<file path="config.mk">
export PLATFORM = ihp-sg13g2
export DESIGN_NAME = loop_profile_monitor
export DESIGN_NICKNAME = d
export VERILOG_FILES = /design/src/rtl/lpm_pkg.sv /design/src/rtl/loop_profile_channel.sv /design/src/rtl/loop_profile_monitor.sv
export SDC_FILE = /design/constraint.sdc
export NUM_CORES = 1
export LEC_CHECK = 0
export BUFFER_PORTS_ARGS = -buffer_cell sg13g2_buf_2
export CELL_PAD_IN_SITES_DETAIL_PLACEMENT = 0
export CELL_PAD_IN_SITES_GLOBAL_PLACEMENT = 1
export CORE_MARGIN = 25
export CORE_UTILIZATION = 51
export CTS_BUF_LIST = sg13g2_buf_4
export DETAILED_ROUTE_END_ITERATION = 12
export PLACE_DENSITY = 0.95
export SYNTH_ARGS = -nofsm -noshare
export SYNTH_HDL_FRONTEND = slang
export SYNTH_SLANG_ARGS = --single-unit
</file>
<file path="constraint.sdc">
create_clock -name clock -period 2.6 [get_ports clock]
set_input_delay 0.13 -clock clock [delete_from_list [all_inputs] [get_ports clock]]
set_output_delay 0.13 -clock clock [all_outputs]
set_load 0.05 [all_outputs]
</file>
<file path="src/rtl/lpm_pkg.sv">
// rtl/lpm_pkg.sv - shared types and saturating arithmetic for the loop profile monitor
package lpm_pkg;

    localparam int MAX_CNT_W = 64;

    typedef enum logic [1:0] {
        CH_IDLE   = 2'd0,
        CH_ACTIVE = 2'd1,
        CH_REPORT = 2'd2
    } ch_state_e;

    typedef enum logic {
        T_IDLE = 1'b0,
        T_BUSY = 1'b1
    } txn_state_e;

    // Counters stick at the all-ones value of their own width rather than wrapping.
    function automatic logic [MAX_CNT_W-1:0] sat_inc(input logic [MAX_CNT_W-1:0] val,
                                                     input int width);
        logic [MAX_CNT_W-1:0] max_val;
        max_val = (width >= MAX_CNT_W) ? '1 : ((MAX_CNT_W'(1) << width) - MAX_CNT_W'(1));
        sat_inc = (val >= max_val) ? max_val : (val + MAX_CNT_W'(1));
    endfunction

endpackage

</file>
<file path="src/rtl/loop_profile_channel.sv">
// rtl/loop_profile_channel.sv - one loop's trip/cycle profiler, holding its record until granted
module loop_profile_channel
    import lpm_pkg::*;
#(
    parameter int STATE_W = 4,
    parameter int CNT_W   = 32
) (
    input  logic               clock,
    input  logic               reset,
    input  logic               finish_i,
    input  logic [STATE_W-1:0] cur_state_i,
    input  logic [STATE_W-1:0] iter_start_state_i,
    input  logic [STATE_W-1:0] iter_end_state_i,
    input  logic [STATE_W-1:0] quit_state_i,
    input  logic               one_state_loop_i,
    input  logic               grant_i,
    output logic               report_o,
    output logic [CNT_W-1:0]   trips_o,
    output logic [CNT_W-1:0]   cycles_o,
    output logic               reentry_o
);

    ch_state_e        state_q, state_d;
    logic [CNT_W-1:0] trips_q, trips_d;
    logic [CNT_W-1:0] cycles_q, cycles_d;
    logic             hit_start, hit_quit, hit_trip;

    function automatic logic [CNT_W-1:0] cnt_inc(input logic [CNT_W-1:0] v);
        return CNT_W'(sat_inc(MAX_CNT_W'(v), CNT_W));
    endfunction

    assign hit_start = (cur_state_i == iter_start_state_i);
    assign hit_quit  = (cur_state_i == quit_state_i);
    // A single-state loop has no distinct end state, so every visit to the start state is a trip.
    assign hit_trip  = one_state_loop_i ? hit_start : (cur_state_i == iter_end_state_i);

    always_comb begin
        state_d   = state_q;
        trips_d   = trips_q;
        cycles_d  = cycles_q;
        reentry_o = 1'b0;
        case (state_q)
            CH_IDLE: begin
                if (!finish_i && hit_start) begin
                    state_d  = CH_ACTIVE;
                    cycles_d = CNT_W'(1);
                    trips_d  = one_state_loop_i ? CNT_W'(1) : '0;
                end
            end
            CH_ACTIVE: begin
                if (!finish_i) begin
                    if (hit_trip) begin
                        trips_d = cnt_inc(trips_q);
                    end
                    if (hit_quit) begin
                        state_d = CH_REPORT;
                    end else begin
                        cycles_d = cnt_inc(cycles_q);
                    end
                end
            end
            CH_REPORT: begin
                if (grant_i) begin
                    state_d = CH_IDLE;
                end
                if (!finish_i && hit_start) begin
                    reentry_o = 1'b1;
                end
            end
            default: state_d = CH_IDLE;
        endcase
    end

    always_ff @(posedge clock) begin
        if (reset) begin
            state_q  <= CH_IDLE;
            trips_q  <= '0;
            cycles_q <= '0;
        end else begin
            state_q  <= state_d;
            trips_q  <= trips_d;
            cycles_q <= cycles_d;
        end
    end

    assign report_o = (state_q == CH_REPORT);
    assign trips_o  = trips_q;
    assign cycles_o = cycles_q;

endmodule

</file>
<file path="src/rtl/loop_profile_monitor.sv">
// rtl/loop_profile_monitor.sv - per-loop profiling channels, record arbiter and HLS transaction stats
module loop_profile_monitor
    import lpm_pkg::*;
#(
    parameter  int NUM_LOOPS = 2,
    parameter  int STATE_W   = 4,
    parameter  int CNT_W     = 32,
    localparam int ID_W      = (NUM_LOOPS > 1) ? $clog2(NUM_LOOPS) : 1
) (
    input  logic                         clock,
    input  logic                         reset,
    input  logic                         finish,
    input  logic                         ap_start,
    input  logic                         ap_done,
    input  logic                         ap_continue,
    input  logic [STATE_W-1:0]           cur_state,
    input  logic [NUM_LOOPS*STATE_W-1:0] iter_start_state,
    input  logic [NUM_LOOPS*STATE_W-1:0] iter_end_state,
    input  logic [NUM_LOOPS*STATE_W-1:0] quit_state,
    input  logic [NUM_LOOPS-1:0]         one_state_loop,
    output logic                         rec_valid,
    input  logic                         rec_ready,
    output logic [ID_W-1:0]              rec_loop_id,
    output logic [CNT_W-1:0]             rec_trips,
    output logic [CNT_W-1:0]             rec_cycles,
    output logic [CNT_W-1:0]             txn_count,
    output logic [CNT_W-1:0]             last_latency,
    output logic                         rec_overflow,
    output logic                         drained
);

    function automatic logic [CNT_W-1:0] cnt_inc(input logic [CNT_W-1:0] v);
        return CNT_W'(sat_inc(MAX_CNT_W'(v), CNT_W));
    endfunction

    logic [NUM_LOOPS-1:0] ch_report;
    logic [NUM_LOOPS-1:0] ch_grant;
    logic [NUM_LOOPS-1:0] ch_reentry;
    logic [CNT_W-1:0]     ch_trips  [NUM_LOOPS];
    logic [CNT_W-1:0]     ch_cycles [NUM_LOOPS];

    logic [ID_W-1:0] pri_id, sel_id;
    logic            lock_q;
    logic [ID_W-1:0] lock_id_q;
    logic            overflow_q;
    logic            drained_q;

    for (genvar i = 0; i < NUM_LOOPS; i++) begin : g_ch
        loop_profile_channel #(
            .STATE_W (STATE_W),
            .CNT_W   (CNT_W)
        ) u_ch (
            .clock              (clock),
            .reset              (reset),
            .finish_i           (finish),
            .cur_state_i        (cur_state),
            .iter_start_state_i (iter_start_state[i*STATE_W +: STATE_W]),
            .iter_end_state_i   (iter_end_state[i*STATE_W +: STATE_W]),
            .quit_state_i       (quit_state[i*STATE_W +: STATE_W]),
            .one_state_loop_i   (one_state_loop[i]),
            .grant_i            (ch_grant[i]),
            .report_o           (ch_report[i]),
            .trips_o            (ch_trips[i]),
            .cycles_o           (ch_cycles[i]),
            .reentry_o          (ch_reentry[i])
        );
        assign ch_grant[i] = rec_valid && rec_ready && (sel_id == ID_W'(i));
    end

    always_comb begin
        pri_id = '0;
        for (int i = NUM_LOOPS - 1; i >= 0; i--) begin
            if (ch_report[i]) begin
                pri_id = ID_W'(i);
            end
        end
    end

    // A stalled record keeps its slot even if a lower-index channel starts reporting meanwhile.
    assign sel_id      = lock_q ? lock_id_q : pri_id;
    assign rec_valid   = |ch_report;
    assign rec_loop_id = rec_valid ? sel_id : '0;
    assign rec_trips   = rec_valid ? ch_trips[sel_id] : '0;
    assign rec_cycles  = rec_valid ? ch_cycles[sel_id] : '0;

    always_ff @(posedge clock) begin
        if (reset) begin
            lock_q     <= 1'b0;
            lock_id_q  <= '0;
            overflow_q <= 1'b0;
            drained_q  <= 1'b0;
        end else begin
            lock_q     <= rec_valid && !rec_ready;
            lock_id_q  <= sel_id;
            overflow_q <= overflow_q | (|ch_reentry);
            drained_q  <= finish && !(|ch_report);
        end
    end

    assign rec_overflow = overflow_q;
    assign drained      = drained_q;

    txn_state_e       txn_state_q, txn_state_d;
    logic [CNT_W-1:0] lat_q, lat_d;
    logic [CNT_W-1:0] txn_count_q, txn_count_d;
    logic [CNT_W-1:0] last_lat_q, last_lat_d;

    // The latency counter includes the current cycle, so a completion records lat_q + 1.
    always_comb begin
        txn_state_d = txn_state_q;
        lat_d       = lat_q;
        txn_count_d = txn_count_q;
        last_lat_d  = last_lat_q;
        if (!finish) begin
            case (txn_state_q)
                T_IDLE: begin
                    if (ap_start) begin
                        txn_state_d = T_BUSY;
                        lat_d       = CNT_W'(1);
                    end
                end
                T_BUSY: begin
                    if (ap_done && ap_continue) begin
                        txn_count_d = cnt_inc(txn_count_q);
                        last_lat_d  = cnt_inc(lat_q);
                        if (ap_start) begin
                            lat_d = CNT_W'(1);
                        end else begin
                            txn_state_d = T_IDLE;
                        end
                    end else begin
                        lat_d = cnt_inc(lat_q);
                    end
                end
                default: txn_state_d = T_IDLE;
            endcase
        end
    end

    always_ff @(posedge clock) begin
        if (reset) begin
            txn_state_q <= T_IDLE;
            lat_q       <= '0;
            txn_count_q <= '0;
            last_lat_q  <= '0;
        end else begin
            txn_state_q <= txn_state_d;
            lat_q       <= lat_d;
            txn_count_q <= txn_count_d;
            last_lat_q  <= last_lat_d;
        end
    end

    assign txn_count    = txn_count_q;
    assign last_latency = last_lat_q;

endmodule

</file>
# Word level (Yosys, flattened, before mapping)
# Cells that the tools add are included.
# word_totals
regBits,233
input_bits,37
output_inout_bits,132
wordCells,136
# classes
n_addsub,6
n_lt_le_gt_ge,7
n_eq_ne,22
muxes,58
n_bitwise,5
reduce_logical,24
# op_table
op,count
32-bit 2-to-1 mux,28
32-bit one-hot mux with 2 select lines,5
32-bit by 1-bit adder with 32-bit output (second input constant),6
32-bit greater-or-equal comparator (second input constant),6
4-bit == test,6
4-bit AND reduction,6
2-bit 2-to-1 mux,8
2-bit by 1-bit != test with 1-bit output (second input constant),8
1-bit 2-to-1 mux,14
2-bit one-hot mux with 3 select lines,2
1-bit logical AND,8
2-bit != test (second input constant),4
2-bit by 1-bit == test with 1-bit output (second input constant),2
2-bit == test (second input constant),2
2-bit logical NOT,2
2-bit nonzero test,2
2-bit OR reduction,2
1-bit logical NOT,3
1-bit inverter,3
3-bit AND reduction,1
2-bit greater-or-equal comparator (second input constant),1
1-bit inverter with 2-bit output,1
1-bit one-hot mux with 2 select lines,1
1-bit OR,1

# Logic depth before layout (Yosys ltp)
# Gate-level depths: netlist of run 1.
# logic_depth
ltp_word,9
ltp_mapped,13
mapped_depth_nobuf,6

# Cells and area by module
# A second synthesis of run 1 with hierarchy kept.
# unflattened
cells_unflattened,1955
hier_area_um2,27624.9
# modules_own_cells
module,instances,cells_per_inst,area_each_um2,seq_area_each_um2
loop_profile_channel,2,516,7580.1,3233.3
loop_profile_monitor,1,923,12464.7,4947.9

# Worst setup path after synthesis of run 1
# OpenSTA, ideal clock, no wires.
# synth_path
kind,flip-flop to flip-flop
start,register lat_q[2]
end,register last_lat_q[10] (netlist: last_latency[10])
setup_time_ps,124
arrival_time_ps,1424
t_required_ps,2476
path_slack_ps,1052
stages_incl_launch_ff,14
path_buffers,7
synth_period_minus_slack_ps,1548
cell_sequence,dfrbpq_1 > buf_4 > and4_1 > buf_4 > nand4_1 > buf_4 > or3_1 > buf_4 > nor3_2 > buf_8 > nor2_1 > buf_8 > buf_8 > a21oi_1
# synth_between
elab_chain_len,2
word_cells_on_any_way,3
classes_between,1 x add/sub; 1 x order compare; 1 x mux
# synth_lines
element,line_no,rtl
start: declaration,loop_profile_monitor.sv:104,"logic [CNT_W-1:0] lat_q, lat_d;"
start signal: assignment,loop_profile_monitor.sv:148,lat_q <= lat_d;
32-bit by 1-bit adder with 32-bit output / 32-bit greater-or-equal comparator (equally long branches),lpm_pkg.sv:22,sat_inc = (val >= max_val) ? max_val : (val + MAX_CNT_W'(1));
32-bit 2-to-1 mux (*),lpm_pkg.sv:22,
end signal: assignment,loop_profile_monitor.sv:150,last_lat_q <= last_lat_d;
end: declaration,loop_profile_monitor.sv:106,"logic [CNT_W-1:0] last_lat_q, last_lat_d;"
# Mark *: on every way between the ends. The rest lies on a longest branch, timed or not.
# A chain may end at the register's enable or synchronous reset.

# Worst setup path in the final report of run 1
# layout_path
start,register g_ch[0].u_ch.state_q[0]
end,output port rec_cycles[8]
# layout_between
elab_chain_len,8
word_cells_on_any_way,9
classes_between,1 x eq/ne; 6 x mux; 1 x bitwise; 1 x reduce/logical
# layout_lines
element,line_no,rtl
start: declaration,loop_profile_channel.sv:23,"ch_state_e state_q, state_d;"
start signal: assignment,loop_profile_channel.sv:80,state_q <= state_d;
2-bit == test (*),loop_profile_channel.sv:86,assign report_o = (state_q == CH_REPORT);
1-bit 2-to-1 mux,loop_profile_monitor.sv:73,if (ch_report[i]) begin
1-bit 2-to-1 mux,loop_profile_monitor.sv:80,assign sel_id = lock_q ? lock_id_q : pri_id;
1-bit inverter with 2-bit output (implied by the code),loop_profile_monitor.sv:84,assign rec_cycles = rec_valid ? ch_cycles[sel_id] : '0;
32-bit 2-to-1 mux (implied by the code) (3 in a row),loop_profile_monitor.sv:84,
32-bit 2-to-1 mux (*),loop_profile_monitor.sv:84,
end: declaration,loop_profile_monitor.sv:25,"output logic [CNT_W-1:0] rec_cycles,"
# Mark *: on every way between the ends. The rest lies on a longest branch, timed or not. The select of a mux whose other input is x is not followed.

==> results of run 1 <==
-- synth_stat cells (all sizes together) --
cell type    n
nor3       105
inv         69
or4          2
nand3       59
nand2      221
nand3b       1
nor4        43
xnor2       24
a21oi      304
buf        334
a221oi      15
o21ai      223
and4        26
xor2        35
dfrbpq     233
nand4       53
or2         14
a21o        13
and2        55
a22oi       15
and3        25
nor2       185
or3          4
nand2b      37
nor2b       26
mux2         9
tiehi        1
-- sequential cells by signal (all words and copies together), names as in the netlist --
signal and flops:
last_latency 32, g_ch.u_ch.state_q 4, txn_count 32, drained 1, lock_q 1, rec_overflow 1, g_ch.u_ch.cycles_o 64, txn_state_q 1
lat_q 32, g_ch.u_ch.trips_o 64, lock_id_q 1
-- kinds of logic after synthesis --
kind of cell | share of synthesized area (%)
buf+inv | 12.5
simple gates | 26.2
compound gates | 18.4
other cells | 0.0250
mux | 0.563
xor+xnor | 2.95
flops | 39.3
-- path summary, 6_finish.rpt --
path / startpoint / to / slack, ps / depth (start not counted)
hold reg to reg: rec_overflow / rec_overflow / 310 / 2
setup / recovery: g_ch[0].u_ch.state_q[0] / rec_cycles[8] / 330 / 10
setup reg to reg: g_ch[1].u_ch.trips_o[1] / g_ch[1].u_ch.trips_o[9] / 590 / 7
hold / removal: one_state_loop[1] / g_ch[1].u_ch.trips_o[0] / 80 / 5
-- tightest hold or removal path: stages --
cell     delay [ps]
buf_2            90
nor2_1           80
nor2_1           40
o21ai_1          40
a21oi_1          60
-- layer usage --
layer / share of wire (%) / up-vias / wire, µm / track usage, %
Metal3: 43 / 580 / 27300 / 14.8
Metal1: - / 7683 / - / -
Metal5: 0.24 / - / 154 / 0
Metal2: 51 / 7014 / 32400 / 24.3
Metal4: 5.0 / 14 / 3130 / 0.121
-- cell type report --
class,count,share of cell area (%)
multi-input cells,1494,44.9
tie cells,233,5.44
repair buffers,326,8.72
clock inverters,16,0.309
flip-flops and latches,233,36.7
clock buffers,57,2.66
inverters,69,1.21
-- power groups by stage --
| stage | Clock, mW | Sequential [mW] | Combinational (mW) |
|---|---|---|---|
| global placement | 0 | 4.92 | 0.271 |
| detailed placement | 0 | 4.92 | 0.274 |
| CTS | 1.76 | 4.86 | 0.278 |
| floorplan | 0 | 4.93 | 0.189 |
| global route | 1.92 | 4.85 | 0.317 |
| finish | 1.74 | 4.86 | 0.285 |
-- repair_timing --
item | 4_1_cts | 5_1_grt
setup buffers | 0 | 0
hold endpoints to repair | 5 | 0
gates resized for setup | 0 | 0
hold buffers | 3 | 0
==> results.md, run 1 <==
- Flop pwr share: just over 70%
- Total wire length: approximately 63,000 µm
- Clk buf depth: 3
- RSZ-0062 raised after global routing: no
- CP peak stage delay: approximately 250 ps
- Commonest non-fill, non-tap cells in the layout: a21oi_1, dfrbpq_1, tiehi
- Top-area cell type share of the netlist area: between 30% and 40%
- Data required, critical path: 2470 ps
- Setup WS post-layout: 335 ps
- Outcome: finished, final reports clean
- Gate power share: between 4 and 5%
- Clk pin slew, worst setup/hold paths: roughly 50 ps
- Well Taps: 0
- Post-place setup slack: ~630 ps
- Total track usage: a little under a tenth
- Most common cell after layout, fill and taps aside: a21oi_1
- Setup-failing EPs final: 0
- Placed Area: ~0.030 mm²
- Cells after Synth: around 2,100
- FF/Latch Area: between 0.01 and 0.015 mm²
- Initial antenna violation count: 0
- Filler cell count: 3,195
- Final Cycle Share: 87.1%
- Critical path's most frequent cell: buf_1
- Core Region: 0.0558 mm²
- Final estimated routing congestion in global placement: approximately 0.54
- Switching Share: approximately 16%
- Synth area leader: dfrbpq_1
- Pins over their fanout limit: 0
- Slew headroom: 79.0%
- Top delay family on crit path: buffers and inverters
- Post-DR wirelength/cell: roughly 26 µm
- Internal Dissipation: 5.76 mW
- Setup crit start kind: register
- Top-Level Pins: 169
- Iteration-0 DRC Markers: approximately 1,100
- Via-per-instance ratio: around 6.3
- Total CTS buffers: 53
- H-tree Lvls: 3
- Vias: roughly 15,000
- Vias in the first global route: ~15,000
- Clock root buffer: buf_4
- Drt first pass iters: 5
- Non-Filler Instances: between 2,000 and 2,500
- Routed Antenna Nets: 0
- DRC violations left: 0
- P&R area growth vs syn: 7.11%
- Largest net degree at the start of global routing: 9
- Port Buf Inserts: approximately 170
- Hold WC Path Type: input pin to register
- CP Data Arrival Time: roughly 2100 ps
- Peak VDD IR: roughly 4.8 mV
- CP endpoint kind: output port
- First-pass GRT wire length: 98,000 µm
- Crit Path Max Fanout: 8
- Syn. warnings: 1
- Fin Clk Skew: approximately 23 ps
- Total design power: 6.88 mW
- Pleak: approximately 1600 nW
- Placed Cells: roughly 2,400
- Clock latency on the worst-skew pair: a little under 400 ps
- MaxCap Viol Count: 0
- Worst-Margin Slew: around 530 ps
- Cell Chain, Critical Path: buf_1 -> nor2b_1 -> nor4_1 -> a21o_1 -> buf_1 -> buf_1 -> buf_1 -> nand2_1 -> a21oi_1 -> buf_2
- CP max-delay cell: a21o_1
- Yosys reg bits: roughly 230
- CTS tree: built
- Largest cells by area after synthesis: dfrbpq_1, a21oi_1, o21ai_1, nand2_1, buf_1
- CP Class: register to output port
- Fmax: between 0.4 and 0.5 GHz
- Pins Over Slew Limit: 0
- Sinks on Clock Net: 233
- Die Span Y: about 290 µm
- Sw Pwr: ~1.1 mW
- Antenna diodes: 0
- Power per cell area: ~220 mW/mm²
- Synthesized area: slightly below 0.03 mm²
- Worst Path Buf+Inv: 5
- Gr ovfl total: 0
- Nets: between 2,000 and 2,500
- Die width: around 290 µm
- Fin area: approximately 0.031 mm²
- Setup TNS: 0 ps
- Starting utilization of the core area: between 50% and 60%
- DP Wirelength: approximately 50,000 µm
- Final Util: about 56%
- Share of cells above drive strength 1: 10.7%
- Synth unique cells: 36
- Final hold vios: 0
- # rows: 62
- Clock power share: 25.3%
- Multi-input gate area: roughly 0.014 mm²
- Synthesized area per cell: around 14 µm²
- Worst hold margin: 80.0 ps
- Tmin final: 2270 ps
- Die ar.: 0.0833 mm²
- Sequential-to-total area share from yosys stat: approximately two fifths
Note: power is estimated with default switching activity, not from simulation.
==> inputs of run 2 (changes only) <==
--- a/config.mk
+++ b/config.mk
@@ -8,11 +8,12 @@
 export BUFFER_PORTS_ARGS = -buffer_cell sg13g2_buf_2
 export CELL_PAD_IN_SITES_DETAIL_PLACEMENT = 0
 export CELL_PAD_IN_SITES_GLOBAL_PLACEMENT = 1
+export CORE_ASPECT_RATIO = 0.75
 export CORE_MARGIN = 25
-export CORE_UTILIZATION = 51
-export CTS_BUF_LIST = sg13g2_buf_4
+export CORE_UTILIZATION = 48
+export CTS_BUF_LIST = sg13g2_buf_8
 export DETAILED_ROUTE_END_ITERATION = 12
-export PLACE_DENSITY = 0.95
+export PLACE_DENSITY = 0.93
 export SYNTH_ARGS = -nofsm -noshare
 export SYNTH_HDL_FRONTEND = slang
 export SYNTH_SLANG_ARGS = --single-unit
==> constraint.sdc (replaced) <==
create_clock -name clock -period 2.55 [get_ports clock]
set_input_delay 0.1275 -clock clock [delete_from_list [all_inputs] [get_ports clock]]
set_output_delay 0.1275 -clock clock [all_outputs]
set_load 0.05 [all_outputs]
==> run 2 against run 1 <==
Against the previous run:
- sequential share of layout area fell by 0.081 points
- core utilization fell by 2.8 points
- via count fell by 1.3%
- sequential power rose by 2%
- highest routed layer unchanged
- die area rose by 5.5%
- wire length rose by 1.8%
- largest power group unchanged
- combinational power rose by 1%
- clock power rose by 25%
- total power rose by 8.0%
- critical path depth did not move
- critical endpoint is now rec_cycles[19]
- critical path type unchanged
- non-clock buffer count rose by 3
==> results.md, run 2 (synthesis results as in run 1) <==
- Crit Path Max Fanout: 8 (unchanged)
- Fin Clk Skew: 12.1 ps (-10.5 ps)
- Filler cell count: 3,487 (+9.1%)
- First-pass GRT wire length: 99,100 µm (+1.1%)
- Die ar.: 0.0878 mm² (+5.5%)
- Total track usage: 9.30% (-0.28 points)
- Pleak: 1820 nW (+11%)
- Initial antenna violation count: 0 (unchanged)
- DRC violations left: 0 (unchanged)
- Min-delay src: reset
- Hold WC Path Type: input pin to register
- Setup crit start kind: register
- Peak VDD IR: 6.57 mV (+38%)
- Post-DR wirelength/cell: 26.7 µm (+3.0%)
- Sinks on Clock Net: 233 (unchanged)
- Clk pin slew, worst setup/hold paths: 30 ps (-20 ps)
- Clock root buffer: buf_8
- Outcome: finished, final reports clean
- Core Region: 0.0589 mm² (+5.5%)
- Final hold vios: 0 (unchanged)
- Tmin final: between 2000 and 2500 ps
- Starting utilization of the core area: 49.3% (-2.7 points)
- Port Buf Inserts: 168 (unchanged)
- Placed Cells: 2,357 (+0.21%)
- Final estimated routing congestion in global placement: 0.526 (-1.9%)
- Top-Level Pins: 169 (unchanged)
- CP Class: register to output port
- # rows: 55 (-11%)
- Clk buf depth: 3 (unchanged)
- Via-per-instance ratio: 6.28 (-0.22%)
- Gr ovfl total: 0 (unchanged)
- CTS tree: built
- Routed Metal4 length: 2340 µm (-25%)
- Share of cells above drive strength 1: 9.95% (-0.75 points)
- Fmax: between 0.4 and 0.5 GHz
- Die Span Y: 263 µm (-8.9%)
- P&R area growth vs syn: 7.34%
- Largest net degree at the start of global routing: 9 (unchanged)
- Nets: 2,436 (-0.45%)
- CP endpoint kind: output port
- RSZ-0062 raised after global routing: no
- DP Wirelength: 50,700 µm (+1.5%)
- Vias: 15,100 (-1.3%)
- Most common cell after layout, fill and taps aside: a21oi_1
- Non-Filler Instances: 2,401 (-1.1%)
- Metal3 wire length: 29,900 µm (+9.6%)
- Antenna diodes: 0 (unchanged)
- Iteration-0 DRC Markers: 974 (-11%)
- Quantity of gates resized following cts: 0 (unchanged)
- Drt first pass iters: 5 (unchanged)
- Final Cycle Share: ~88%
- Commonest non-fill, non-tap cells in the layout: a21oi_1, dfrbpq_1, tiehi
- CP Data Arrival Time: 2120 ps (-20 ps)
- Post-CTS Setup Repair Bufs: 0 (unchanged)
- Setup-failing EPs final: 0 (unchanged)
- Total CTS buffers: 39 (-26%)
- Worst setup path start: g_ch[0].u_ch.state_q[0]
- Well Taps: 0 (unchanged)
- Power per cell area: 238 mW/mm² (+7.7%)
- Worst-Margin Slew: 569 ps (+43.2 ps)
- Clock latency on the worst-skew pair: 290 ps (-100 ps)
- Total wire length: 64,100 µm (+1.8%)
- Data required, critical path: 2420 ps (-50 ps)
- Worst reg2reg startpoint: g_ch[1].u_ch.trips_o[1]
- Die width: 334 µm (+16%)
- Pins over their fanout limit: 0 (unchanged)
- H-tree Lvls: 3 (unchanged)
- Slew headroom: 77.3% (-1.7 points)
- Routed Antenna Nets: 0 (unchanged)
- MaxCap Viol Count: 0 (unchanged)
- Vias in the first global route: 14,800 (+0.97%)
- Setup TNS: 0 ps (unchanged)
- WL Metal2: 31,800 µm (-1.8%)
- Pins Over Slew Limit: 0 (unchanged)
-- run 2: final cells by class --
type	instances	area (µm²)	share of cell area, %
clock buffer	41	967	3.10
inverter	69	376	1.21
sequential	233	11400	36.6
multi-input combinational	1494	14000	44.8
tie	233	1690	5.43
clock inverter	2	23.6	0.0757
timing repair buffer	329	2710	8.71
-- run 2: stage by stage --
step | power [mW] | setup WS, ps | hold slack (ps) | instance area [µm²] | util, %
3_5_place_dp | 5.30 | 392 | 291 | 30200 | 51.2
6_report | 7.43 | 300 | 68.4 | 31200 | 52.9
2_1_floorplan | 5.22 | 1000 | 186 | 30700 | -
5_1_grt | 7.63 | 138 | 33.6 | 31200 | 52.9
3_3_place_gp | 5.29 | 602 | 283 | 30100 | 51.2
4_1_cts | 7.46 | 323 | 41.3 | 31200 | 52.9
-- run 2: final timing paths --
path                               end  slack, ps  cells after the start
max                     rec_cycles[19]        300                     10
min          g_ch[1].u_ch.cycles_o[19]         70                      2
max reg2reg    g_ch[1].u_ch.trips_o[8]        360                      7
min reg2reg           last_latency[30]        290                      2
-- run 2: power by group --
group          switching, mW  internal [mW]
clock network          0.979           1.20
logic                  0.206         0.0830
registers            0.00708           4.96
-- run 2: what timing repair did --
action,CTS,global route
setup endpoints to repair,0,0
hold endpoints to repair,1,0
hold buffers,1,0
-- run 2: layer usage --
layer / track usage, % / part of all wire (%) / vias to the layer above
Metal4: 0.0875 / 3.7 / 7
Metal1: - / - / 7655
Metal2: 21.9 / 50 / 6977
Metal5: 0 / 0.10 / -
Metal3: 15.8 / 47 / 448
-- run 2: critical path, cell delays in order (launching register included) --
cell and delay, ps:
dfrbpq_1 190, buf_1 130, nor2b_1 160, nor4_1 90, a21oi_1 300, buf_2 220
buf_2 120, buf_1 160, nand2_1 140, a21oi_1 140, buf_2 190
==> inputs of run 3 (changes only) <==
==> constraint.sdc (replaced) <==
create_clock -name clock -period 2.55 [get_ports clock]
set_input_delay 0.1275 -clock clock [delete_from_list [all_inputs] [get_ports clock]]
set_output_delay 0.1275 -clock clock [all_outputs]
set_load 0.005 [all_outputs]
==> run 3 against run 2 <==
Against the previous run:
- final cell count barely moved
- core utilization hardly changed
- clock-buffer cell count unchanged
- sequential power barely moved
- largest power group unchanged
- critical endpoint is now g_ch[1].u_ch.trips_o[8]
- sequential share of layout area about the same
- critical path type is now register to register
- non-clock buffer count is 2 lower
- first-iteration DRC count up 12%
- clock skew grew 7.0 ps
- sequential cell count is the same
==> results.md, run 3 (synthesis results as in run 1) <==
- Clk pin slew, worst setup/hold paths: 30 ps (about the same)
- Crit Path Max Fanout: 8 (unchanged)
- Iteration-0 DRC Markers: 1,088 (+12%)
- Hold Path Cell Cnt: 5 (+3)
- Top-Level Pins: 169 (unchanged)
- Fmax: 0.449 GHz (+1.1%)
- Worst R2R Path Depth: 7 (unchanged)
- Worst-Margin Slew: 574 ps (+4.95 ps)
- Share of cells above drive strength 1: 9.80% (-0.16 points)
- Well Taps: 0 (unchanged)
- DP Wirelength: 50,200 µm (-0.84%)
- Data required, critical path: 2710 ps (+290 ps)
- Clk buf depth: 3 (unchanged)
- Final estimated routing congestion in global placement: 0.533 (+1.3%)
- Setup-failing EPs final: 0 (unchanged)
- H-tree Lvls: 3 (unchanged)
- CP Class: register to register
- Port Buf Inserts: 168 (unchanged)
- CP peak stage delay: 410 ps (+110 ps)
- Total track usage: 9.36% (+0.066 points)
- Vias: 15,100 (+0.053%)
- CTS tree: built
- Final Cycle Share: 87.2% (-0.98 points)
- Sinks on Clock Net: 233 (unchanged)
- Worst Path Buf+Inv: 1 (-4)
- Slew headroom: 77.1% (-0.20 points)
- Hold WC Path Type: input pin to register
- Pleak: 1840 nW (+0.71%)
- Tmin final: 2220 ps (-25.0 ps)
- Total CTS buffers: 39 (unchanged)
- MaxCap Viol Count: 0 (unchanged)
- Critical path's most frequent cell: nand4_1
- # rows: 55 (unchanged)
- Hold path endpoint: g_ch[0].u_ch.trips_o[0]
- Post-DR wirelength/cell: 26.5 µm (-0.66%)
- Top delay family on crit path: simple AND/OR/NAND/NOR gates
- Fin Clk Skew: 19.1 ps (+6.96 ps)
- CP Data Arrival Time: 2390 ps (+270 ps)
- Die width: 334 µm (unchanged)
- P&R area growth vs syn: 7.27% (about the same)
- First-pass GRT wire length: 100,000 µm (+1.2%)
- CP Depth: 7 (-3)
- Filler cell count: 3,437 (-1.4%)
- Setup WS post-layout: 325 ps (+25.0 ps)
- Outcome: finished, final reports clean
- Peak VDD IR: 6.86 mV (+4.3%)
- Quantity of gates resized following cts: 0 (unchanged)
- Pins over their fanout limit: 0 (unchanged)
- Initial antenna violation count: 0 (unchanged)
- R2R Setup Slk: 330 ps (-30 ps)
- Drt first pass iters: 5 (unchanged)
- Die ar.: 0.0878 mm² (unchanged)
- Gr ovfl total: 0 (unchanged)
- Clock root buffer: buf_8
- Post-place setup slack: 349 ps (-43.3 ps)
- Setup TNS: 0 ps (unchanged)
- Clock latency on the worst-skew pair: 290 ps (about the same)
- Worst reg2reg startpoint: g_ch[1].u_ch.trips_o[1]
- Vias in the first global route: 15,100 (+1.6%)
- Routed Antenna Nets: 0 (unchanged)
- Via-per-instance ratio: 6.29 (+0.14%)
- Setup crit start kind: register
- Die Span Y: 263 µm (unchanged)
- Largest net degree at the start of global routing: 9 (unchanged)
- Min-delay src: one_state_loop[0]
- Post-CTS Setup Repair Bufs: 0 (unchanged)
- RSZ-0062 raised after global routing: no
- Power per cell area: 238 mW/mm² (-0.19%)
- Final hold vios: 0 (unchanged)
- # hold bufs at CTS: 0 (-1)
- Nets: 2,434 (-0.082%)
- Most common cell after layout, fill and taps aside: a21oi_1
- Total wire length: 63,600 µm (-0.74%)
- Pins Over Slew Limit: 0 (unchanged)
- CP max-delay cell: nand4_1
- Commonest non-fill, non-tap cells in the layout: a21oi_1, dfrbpq_1, tiehi
- DRC violations left: 0 (unchanged)
- Worst setup path start: g_ch[1].u_ch.trips_o[1]
- Worst r2r dst: g_ch[1].u_ch.trips_o[8]
- Starting utilization of the core area: 49.3% (unchanged)
- Antenna diodes: 0 (unchanged)
- CP endpoint kind: register
- Cell Chain, Critical Path: nand4_1 -> nor2_1 -> nand4_1 -> nor2_2 -> buf_1 -> o21ai_1 -> a21oi_1
- Core Region: 0.0589 mm² (unchanged)
## run 3: changes by cell type in the layout (fill, tap and decap cells not counted)
cell and delta:
buf_2 -4, buf_1 +2
## run 3: how the worst max path moves through the flow
stage                                          to  slack [ps]
after CTS                 g_ch[1].u_ch.trips_o[8]         330
after floorplan                  last_latency[10]        1000
after global placement    g_ch[1].u_ch.trips_o[3]         540
after detailed placement  g_ch[1].u_ch.trips_o[8]         350
after global routing      g_ch[1].u_ch.trips_o[2]         100
final                     g_ch[1].u_ch.trips_o[8]         330
## run 3: worst min-delay path, cell delays in order
cell and delay (ps):
buf_2 80, inv_1 50, a21oi_1 70, a22oi_1 70
nor2_1 40
## run 3: area by class of cell
type / count / area [µm²] / share of cell area [%]
multi-input cells: 1494 / 14000 / 44.9
flip-flops and latches: 233 / 11400 / 36.7
repair buffers: 327 / 2690 / 8.65
tie cells: 233 / 1690 / 5.43
clock buffers: 41 / 967 / 3.11
inverters: 69 / 376 / 1.21
clock inverters: 2 / 23.6 / 0.0757
## run 3: per-layer routing
layer | share of wire, % | vias up | wire length, µm | global-route usage, %
Metal5 | 0.052 | - | 33 | 0
Metal3 | 47 | 453 | 30000 | 15.8
Metal4 | 3.4 | 7 | 2180 | 0.0680
Metal1 | - | 7656 | - | -
Metal2 | 49 | 6979 | 31500 | 22.2
## run 3: where the power goes
group	internal (mW)	switching [mW]
combinational	0.0819	0.190
sequential	4.96	0.00702
clock	1.20	0.977
## run 3: stage by stage
stage | instances | hold slack, ps | util [%] | power [mW] | cell area (µm²)
floorplan | 2363 | 186 | - | 5.21 | 30700
finish | 2399 | 185 | 52.9 | 7.41 | 31100
detailed placement | 2355 | 286 | 51.2 | 5.28 | 30100
global route | 2399 | 151 | 52.9 | 7.63 | 31100
CTS | 2398 | 3.80 | 52.9 | 7.45 | 31100
global placement | 2355 | 285 | 51.2 | 5.28 | 30100
